`config.mk`:
```
export PLATFORM = ihp-sg13g2
export DESIGN_NAME = uart_boot_loader
export DESIGN_NICKNAME = d
export VERILOG_FILES = /design/src/rtl/uart_boot_loader.sv
export SDC_FILE = /design/constraint.sdc
export NUM_CORES = 1
export LEC_CHECK = 0
export BUFFER_PORTS_ARGS = -buffer_cell sg13g2_buf_2
export CAP_MARGIN = 20
export CORE_ASPECT_RATIO = 0.6
export CORE_MARGIN = 18
export CORE_UTILIZATION = 59
export DETAILED_ROUTE_END_ITERATION = 10
export PLACE_DENSITY = 0.82
export SYNTH_ARGS = -nofsm -noshare
export SYNTH_HDL_FRONTEND = slang
export SYNTH_SLANG_ARGS = --single-unit
```
`constraint.sdc`:
```
create_clock -name clock_i -period 4.4 [get_ports clock_i]
set_input_delay 0 -clock clock_i [delete_from_list [all_inputs] [get_ports clock_i]]
set_output_delay 0 -clock clock_i [all_outputs]
set_load 0.02 [all_outputs]
```
`src/rtl/uart_boot_loader.sv`:
```
// rtl/uart_boot_loader.sv - length-prefixed UART image loader into a stallable word memory
module uart_boot_loader #(
  parameter int                WORD_BYTES = 4,
  parameter int                ADDR_W     = 32,
  parameter logic [ADDR_W-1:0] BASE_ADDR  = '0,
  parameter logic [ADDR_W-1:0] ADDR_STEP  = 1,
  parameter int unsigned       MAX_WORDS  = 65536,
  parameter int                FIFO_DEPTH = 8,
  parameter bit                BIG_ENDIAN = 1'b0,
  parameter logic [7:0]        ACK_BYTE   = 8'hAA,
  parameter logic [7:0]        NAK_BYTE   = 8'h55
) (
  input  logic                    clock_i,
  input  logic                    reset_i,
  input  logic                    rx_ready_i,
  input  logic [7:0]              rx_data_i,
  input  logic                    rx_ferr_i,
  input  logic                    tx_busy_i,
  output logic                    tx_start_o,
  output logic [7:0]              tx_data_o,
  output logic                    mem_en_o,
  output logic                    mem_we_o,
  output logic [ADDR_W-1:0]       mem_addr_o,
  output logic [8*WORD_BYTES-1:0] mem_wd_o,
  input  logic                    mem_stall_i,
  output logic                    program_loaded_o,
  output logic [31:0]             words_written_o,
  output logic                    err_overrun_o,
  output logic                    err_frame_o
);
  localparam int DW = 8 * WORD_BYTES;
  localparam int PW = $clog2(FIFO_DEPTH);
  localparam int BW = (WORD_BYTES > 1) ? $clog2(WORD_BYTES) : 1;

  typedef enum logic [2:0] {S_HDR, S_DATA, S_WRITE, S_ACK, S_NAK, S_DONE} state_t;

  state_t            state_q;
  logic [7:0]        fifo_mem [FIFO_DEPTH];
  logic [PW-1:0]     wr_ptr_q, rd_ptr_q;
  logic [PW:0]       cnt_q;
  logic [1:0]        hdr_cnt_q;
  logic [31:0]       len_q, len_d;
  logic [BW-1:0]     byte_cnt_q;
  logic [DW-1:0]     word_q, word_d;
  logic [ADDR_W-1:0] addr_q, mem_addr_q;
  logic [DW-1:0]     mem_wd_q;
  logic              mem_en_q, tx_start_q, loaded_q, ovr_q, ferr_q;
  logic [7:0]        tx_data_q, head;
  logic [31:0]       words_q, words_d;
  logic              fifo_full, fifo_empty, intake, push, pop, accept;

  always_comb begin
    fifo_full  = (cnt_q == (PW+1)'(FIFO_DEPTH));
    fifo_empty = (cnt_q == '0);
    // A pending memory request blocks popping so the word buffer cannot be overwritten
    pop        = (state_q == S_HDR || state_q == S_DATA) && !fifo_empty && !mem_en_q;
    intake     = rx_ready_i && (state_q != S_DONE);
    push       = intake && !rx_ferr_i && (!fifo_full || pop);
    head       = fifo_mem[rd_ptr_q];
    len_d      = {head, len_q[31:8]};
    word_d     = BIG_ENDIAN ? ((word_q << 8) | DW'(head))
                            : ((word_q >> 8) | (DW'(head) << (DW - 8)));
    accept     = mem_en_q && !mem_stall_i;
    words_d    = words_q + 32'd1;
  end

  always_ff @(posedge clock_i) begin
    if (push) fifo_mem[wr_ptr_q] <= rx_data_i;
  end

  always_ff @(posedge clock_i or posedge reset_i) begin
    if (reset_i) begin
      state_q    <= S_HDR;
      wr_ptr_q   <= '0;
      rd_ptr_q   <= '0;
      cnt_q      <= '0;
      hdr_cnt_q  <= '0;
      len_q      <= '0;
      byte_cnt_q <= '0;
      word_q     <= '0;
      addr_q     <= BASE_ADDR;
      mem_addr_q <= '0;
      mem_wd_q   <= '0;
      mem_en_q   <= 1'b0;
      tx_start_q <= 1'b0;
      tx_data_q  <= '0;
      loaded_q   <= 1'b0;
      words_q    <= '0;
      ovr_q      <= 1'b0;
      ferr_q     <= 1'b0;
    end else begin
      tx_start_q <= 1'b0;
      if (intake && rx_ferr_i) ferr_q <= 1'b1;
      if (intake && !rx_ferr_i && !push) ovr_q <= 1'b1;
      if (push) wr_ptr_q <= wr_ptr_q + PW'(1);
      if (pop)  rd_ptr_q <= rd_ptr_q + PW'(1);
      if (push && !pop)      cnt_q <= cnt_q + (PW+1)'(1);
      else if (!push && pop) cnt_q <= cnt_q - (PW+1)'(1);

      case (state_q)
        S_HDR: if (pop) begin
          len_q     <= len_d;
          hdr_cnt_q <= hdr_cnt_q + 2'd1;
          if (hdr_cnt_q == 2'd3) begin
            if ({1'b0, len_d} > 33'(MAX_WORDS)) state_q <= S_NAK;
            else if (len_d == '0)               state_q <= S_ACK;
            else                                state_q <= S_DATA;
          end
        end
        S_DATA: if (pop) begin
          word_q <= word_d;
          if (byte_cnt_q == BW'(WORD_BYTES - 1)) begin
            byte_cnt_q <= '0;
            mem_wd_q   <= word_d;
            mem_addr_q <= addr_q;
            mem_en_q   <= 1'b1;
            state_q    <= S_WRITE;
          end else begin
            byte_cnt_q <= byte_cnt_q + BW'(1);
          end
        end
        S_WRITE: if (accept) begin
          mem_en_q <= 1'b0;
          words_q  <= words_d;
          addr_q   <= addr_q + ADDR_STEP;
          state_q  <= (words_d == len_q) ? S_ACK : S_DATA;
        end
        S_ACK: if (!tx_busy_i) begin
          tx_start_q <= 1'b1;
          tx_data_q  <= ACK_BYTE;
          state_q    <= S_DONE;
        end
        S_NAK: if (!tx_busy_i) begin
          tx_start_q <= 1'b1;
          tx_data_q  <= NAK_BYTE;
          state_q    <= S_HDR;
          // Rejected header: anything already queued belongs to the bad attempt
          wr_ptr_q   <= '0;
          rd_ptr_q   <= '0;
          cnt_q      <= '0;
        end
        S_DONE: loaded_q <= 1'b1;
        default: state_q <= S_HDR;
      endcase
    end
  end

  assign tx_start_o       = tx_start_q;
  assign tx_data_o        = tx_data_q;
  assign mem_en_o         = mem_en_q;
  assign mem_we_o         = mem_en_q;
  assign mem_addr_o       = mem_addr_q;
  assign mem_wd_o         = mem_wd_q;
  assign program_loaded_o = loaded_q;
  assign words_written_o  = words_q;
  assign err_overrun_o    = ovr_q;
  assign err_frame_o      = ferr_q;
endmodule

```
==> metrics.csv, run 1 <==
stage;metric;value;unit
outcome;run status;complete, no violations;
setup_path;Reg2Reg Depth;9;
setup_path;CP endpoint kind;flop;
final_layout;commonest non-fill, non-tap cell in the layout;dfrbpq_1;
cts;CTS tree;done;
pwr;Switching Fraction;18.7;%
sta;Max Clock Skew;0.0126;ns
sta;final setup TNS;0;ns
cts;CTS Root Cell;buf_8;
setup_path;Setup crit start;state_q[1];
place;IO Port Bufs;123;
pwr;Seq pwr share;57.3;%
logic_synthesis;Seq cells post-synth;272;
sta;setup repair after global routing missed its margin;no;
pwr;pwr dens;269;mW/mm²
sta;min cycle time layout;2.32;ns
route;via/cell ratio;6.33;
route;DR WL/cell;31.0;µm
place;gpl congestion;0.560;
global_route;All-Layer GR Usage;9.47;%
sta;Tcrit/Tclk final;52.8;%
setup_path;Setup crit start kind;flop;
die;Die ar.;0.0551;mm²
final_layout;utilization of the core after routing;68.9;%
sta;final hold violations;0;
setup_path;Worst Path Required;4.57;ns
sta;max-fanout violation count;0;
logic_synthesis;Synth Cell Area;0.0231;mm²
route;DR iter-0 viols;479;
pwr;peak supply drop;3.43;mV
pwr;Pleak;0.948;µW
final_layout;n_diodes;0;
setup_path;crit path DAT;2.49;ns
place;dpl cell area;0.0243;mm²
die;initial core utilization;59.8;%
global_route;grt ovf;0;
pwr;Power, Total;7130;µW
sta;Setup violations, final;0;
die;site row count;40;
cts;TritonCTS buffer count;43;
cts;post_cts resized;0;
final_layout;FILL cells;1651;
cts;CTS Buffer Depth;3;
logic_synthesis;Synth Instances;1073;
logic_synthesis;Yosys cell types;34;
route;DRC;0;
cts;Sink Count;272;
logic_synthesis;syn_area_per_cell;21.5;µm²
run;max-cap viol count;0;
die;Die Height;189;µm
global_route;number of global-route vias before repair;8781;
route;First-pass DRT Iterations;5;
place;HPWL Detailed;29800;µm
logic_synthesis;share of the yosys chip area belonging to registers;57.8;%
sta;Tightest Pin Transition;0.888;ns
pwr;Clk network pwr share;30.8;%
logic_synthesis;Post-synth top flop;dfrbpq_1;
route;antenna-violating nets left;0;
setup_path;CP Class;reg2reg;
global_route;largest net degree at the start of global routing;9;
cts;clock transition at the registers of the reported paths;0.03;ns
setup_path;critical-path maximum fanout;8;
final_layout;Finished Cell Area;0.0265;mm²
pwr;net switching power;1330;µW
setup_path;Reg-to-Reg Start;state_q[1];
pwr;Gate power share;11.9;%
die;io pins;124;
die;core area;0.0385;mm²
route;DR vias;8168;
sta;relative slew slack;64.6;%
sta;Final Max Slew Viols;0;
sta;Max Clock Freq;0.431;GHz
logic_synthesis;YS warnings;1;
final_layout;Layout Nets;1300;
pwr;Internal;5800;µW
final_layout;most frequent cells in the layout;dfrbpq_1 (272), mux2_1 (161), buf_2 (123);
die;# Taps;0;
cts;H-tree depth;3;
min_path;min-delay worst type;in2async;
cts;setup bufs post-CTS;0;
global_route;initial antenna violation count;0;
final_layout;layout cell share with drive strength beyond 1;13.6;%
die;die width;291;µm
global_route;first-pass GRT wire length;62400;µm
cts;clock latency on the worst-skew pair;0.30;ns
route;Post-Route WL;40000;µm
final_layout;synth-to-layout area growth;15.1;%
[power groups by stage]
stage	logic, µW	registers [µW]	clock network [µW]
CTS	846	4080	2210
finish	850	4080	2200
floorplan	690	4040	0
detailed placement	829	4110	0
global placement	805	4100	0
global route	924	4120	2290
[what timing repair did]
item	CTS	global route
setup endpoints to repair	0	0
hold buffers	11	0
endpoints found under the hold margin	69	0
[cell type report]
type | instances | area (µm²) | area share (%)
repair buffers | 211 | 1850 | 6.99
flip-flops and latches | 272 | 13300 | 50.2
multi-input cells | 682 | 8800 | 33.2
inverters | 12 | 65.3 | 0.246
tie cells | 64 | 464 | 1.75
clock buffers | 49 | 2030 | 7.64
[flip-flops by register name (all words and copies together) (netlist names), 4 cells and up]
name             flops
addr_q              32
cnt_q                4
fifo_mem            64
len_q               32
mem_addr_o          32
mem_wd_o            32
word_q              24
words_written_o     32
[worst paths after layout]
check,endpoint,slack [ns]
setup / recovery,addr_q[31],2.08
hold / removal,mem_addr_o[24],0.01
setup reg to reg,addr_q[31],2.08
hold reg to reg,addr_q[28],0.29
max in group asynchronous,wr_ptr_q[1],3.33
min in group clock_i,addr_q[1],0.06
[per-stage QoR]
step	hold slack (ns)	instances	setup slack [ns]
finish	0.0142	1290	2.08
global placement	0.218	1230	2.21
global route	0.0118	1290	1.85
CTS	0.00146	1290	2.10
floorplan	0.106	1136	0.668
detailed placement	0.225	1230	2.18
[layer usage]
| layer | wire [µm] | vias up | track usage [%] |
|---|---|---|---|
| Metal4 | 566 | 0 | 0 |
| Metal3 | 19000 | 129 | 16.5 |
| Metal2 | 20400 | 3755 | 21.9 |
| Metal5 | 0 | - | 0 |
| Metal1 | - | 4284 | - |
[worst max-delay path: stages (launching register included)]
cell	delay (ns)
dfrbpq_1	0.18
buf_1	0.18
nand2b_2	0.18
nor4_2	0.26
and4_1	0.26
and4_1	0.29
nand4_1	0.29
nor3_2	0.26
nand4_1	0.18
xnor2_1	0.12
[Yosys cell counts, types with 4 or more instances]
cell type / count / area share, %
o21ai_1: 39 / 1.5
a21oi_1: 31 / 1.2
mux2_1: 161 / 13
nand2_1: 80 / 2.5
nor2b_1: 17 / 0.67
dfrbpq_1: 272 / 58
mux4_1: 16 / 2.6
xnor2_1: 78 / 4.9
buf_1: 100 / 3.1
nor3_1: 21 / 0.83
and4_1: 12 / 0.76
a21o_1: 7 / 0.39
nand4_1: 16 / 0.76
nand2b_1: 14 / 0.55
xor2_1: 37 / 2.3
a22oi_1: 4 / 0.19
nand3b_1: 10 / 0.55
nand3_1: 38 / 1.5
and2_1: 17 / 0.67
and3_1: 8 / 0.44
or3_1: 4 / 0.22
nor2_1: 45 / 1.4
nor4_1: 16 / 0.76
inv_1: 12 / 0.28
[cell families after synthesis]
group,count (synthesis),share of synthesized area [%]
flip-flops,272,57.8
other,1,0.0315
AND/OR/NAND/NOR,306,12.1
buffers and inverters,118,4.01
XOR/XNOR,115,7.24
AO/OA/AOI/OAI,84,3.52
multiplexers,177,15.3
No activity file was read; power rests on OpenSTA's default activity.
==> run 2, diff against run 1 <==
CORE_UTILIZATION = 53   (was 59)
PLACE_DENSITY = 0.78   (was 0.82)
clock period = 2.1 ns   (was 4.4 ns; I/O delays follow)
==> run 2 against run 1 <==
Effect of this change: via count rose by 1.4%; non-clock buffer count is 44 higher; sequential cell count stayed put; routed wire length rose by 2.5%; sequential power is 110% higher; fmax rose by 19%; utilization decreased by 5.7 points; combinational power up 120%.
==> metrics.csv, run 2 (synthesis gave the netlist of run 1 again) <==
stage;metric;value;unit
route;via/cell ratio;6.21;
sta;final hold violations;0;
setup_path;CP endpoint kind;flop;
place;pre-CTS setup slack;0.137;ns
die;Die ar.;0.0603;mm²
die;initial core utilization;54.0;%
global_route;Metal3 GRT Util;15.4;%
final_layout;commonest non-fill, non-tap cell in the layout;dfrbpq_1;
sta;worst hold slack;0.0333;ns
pwr;Pleak;1.18;µW
cts;clock latency on the worst-skew pair;0.31;ns
route;Post-Route WL;41000;µm
sta;Max Clock Freq;0.512;GHz
sta;Max Clock Skew;0.00742;ns
final_layout;Finished Cell Area;0.0269;mm²
global_route;GRT Metal4 Usage;0.129;%
global_route;initial antenna violation count;0;
setup_path;CP Class;reg2reg;
sta;Final Worst Setup Slack;0.145;ns
sta;Final Max Slew Viols;0;
global_route;number of global-route vias before repair;8850;
sta;relative slew slack;83.5;%
setup_path;CP bufs+invs;0;
setup_path;critical-path maximum fanout;5;
setup_path;Reg-to-Reg Start;words_written_o[8];
min_path;Hold Path End;addr_q[3];
route;DR WL/cell;30.7;µm
sta;setup repair after global routing missed its margin;no;
pwr;Power, Total;15000;µW
cts;CTS tree;done;
setup_path;crit path DAT;2.13;ns
place;dpl cell area;0.0247;mm²
cts;clock transition at the registers of the reported paths;0.03;ns
global_route;first-pass GRT wire length;62900;µm
setup_path;worst r2r dst;state_q[1];
global_route;grt ovf;0;
global_route;Most Crowded Layer GR;Metal2;
setup_path;Worst Path Required;2.28;ns
sta;final setup TNS;0;ns
sta;Tcrit/Tclk final;93.1;%
place;IO Port Bufs;123;
run;max-cap viol count;0;
final_layout;most frequent cells in the layout;dfrbpq_1 (272), mux2_1 (161), buf_2 (136);
die;core area;0.0427;mm²
cts;H-tree depth;3;
global_route;All-Layer GR Usage;8.80;%
cts;CTS Root Cell;buf_8;
sta;Setup violations, final;0;
cts;CTS Buffer Depth;3;
place;gpl congestion;0.525;
die;io pins;124;
die;Die Height;198;µm
final_layout;synth-to-layout area growth;16.8;%
final_layout;Layout Nets;1344;
die;die width;305;µm
global_route;Metal2 Use GR;20.2;%
cts;Sink Count;272;
final_layout;Biggest register;fifo_mem;
sta;min cycle time layout;1.95;ns
setup_path;Critical Path Max Stage Delay;0.39;ns
min_path;hold path start;mem_stall_i;
route;DR iter-0 viols;419;
route;antenna-violating nets left;0;
pwr;peak supply drop;10.2;mV
setup_path;crit path max-delay cell type;nor4_1;
global_route;largest net degree at the start of global routing;9;
min_path;WHS Path Cells;4;
outcome;run status;complete, no violations;
sta;Tightest Pin Transition;0.414;ns
setup_path;Setup crit start;words_written_o[8];
setup_path;Reg2Reg Depth;8;
place;HPWL Detailed;31000;µm
min_path;min-delay worst type;in2reg;
final_layout;layout cell share with drive strength beyond 1;14.6;%
setup_path;Top Family by Delay on Critical Path;simple AND/OR/NAND/NOR gates;
setup_path;reg2reg setup slack;0.15;ns
cts;TritonCTS buffer count;43;
setup_path;critical path, cell by cell;nand4_1 -> nor4_1 -> nand2_1 -> mux2_1 -> mux2_1 -> o21ai_1 -> nand4_1 -> o21ai_1;
final_layout;max FFs per register;64;
setup_path;Setup crit start kind;flop;
final_layout;n_diodes;0;
final_layout;area of the multi-input gates;0.00881;mm²
die;# Taps;0;
sta;max-fanout violation count;0;
route;DRC;0;
route;First-pass DRT Iterations;7;
route;DR vias;8280;
final_layout;storage element area;0.0133;mm²
final_layout;FILL cells;1971;
pwr;pwr dens;557;mW/mm²
die;site row count;42;
run 2: worst max path at each step:
stage | endpoint | slack [ns] | cells after the start
floorplan | addr_q[0] | 0.10 | 1
global placement | state_q[1] | 0.19 | 8
detailed placement | addr_q[31] | 0.14 | 8
CTS | addr_q[31] | 0.13 | 8
global route | addr_q[30] | 0.01 | 9
finish | state_q[1] | 0.15 | 8
run 2: worst register-to-register path, stage delays in order, from the launching register on:
cell	delay, ns
dfrbpq_1	0.23
nand4_1	0.29
nor4_1	0.39
nand2_1	0.20
mux2_1	0.16
mux2_1	0.12
o21ai_1	0.12
nand4_1	0.20
o21ai_1	0.12
run 2: layer usage:
| metal | up-vias | routed length (µm) |
|---|---|---|
| Metal1 | 4372 | - |
| Metal2 | 3780 | 20700 |
| Metal3 | 126 | 19500 |
| Metal4 | 2 | 773 |
| Metal5 | - | 28 |
run 2: cell type report:
type / instances / area share (%)
Multi-Input combinational cell: 682 / 32.7
Sequential cell: 272 / 49.5
Tie cell: 64 / 1.72
Inverter: 12 / 0.249
Timing Repair Buffer: 255 / 8.33
Clock buffer: 49 / 7.52
run 2: repair_timing:
| action | in CTS | in global routing |
|---|---|---|
| hold endpoints to repair | 72 | 0 |
| hold buffers | 12 | 0 |
| setup buffers | 0 | 3 |
| setup endpoints to repair | 0 | 9 |
| resized for setup | 0 | 1 |
run 2: power breakdown:
part           switching [µW]  internal (µW)
Sequential                419           8140
Clock                    1520           3070
Combinational             852            992
Total                    2790          12200
run 2: stage by stage:
step | instances | utilization, %
final | 1334 | 63.1
after global routing | 1334 | 63.1
after CTS | 1331 | 63.0
after detailed placement | 1270 | 57.8
after global placement | 1270 | 57.8
after floorplan | 1136 | -
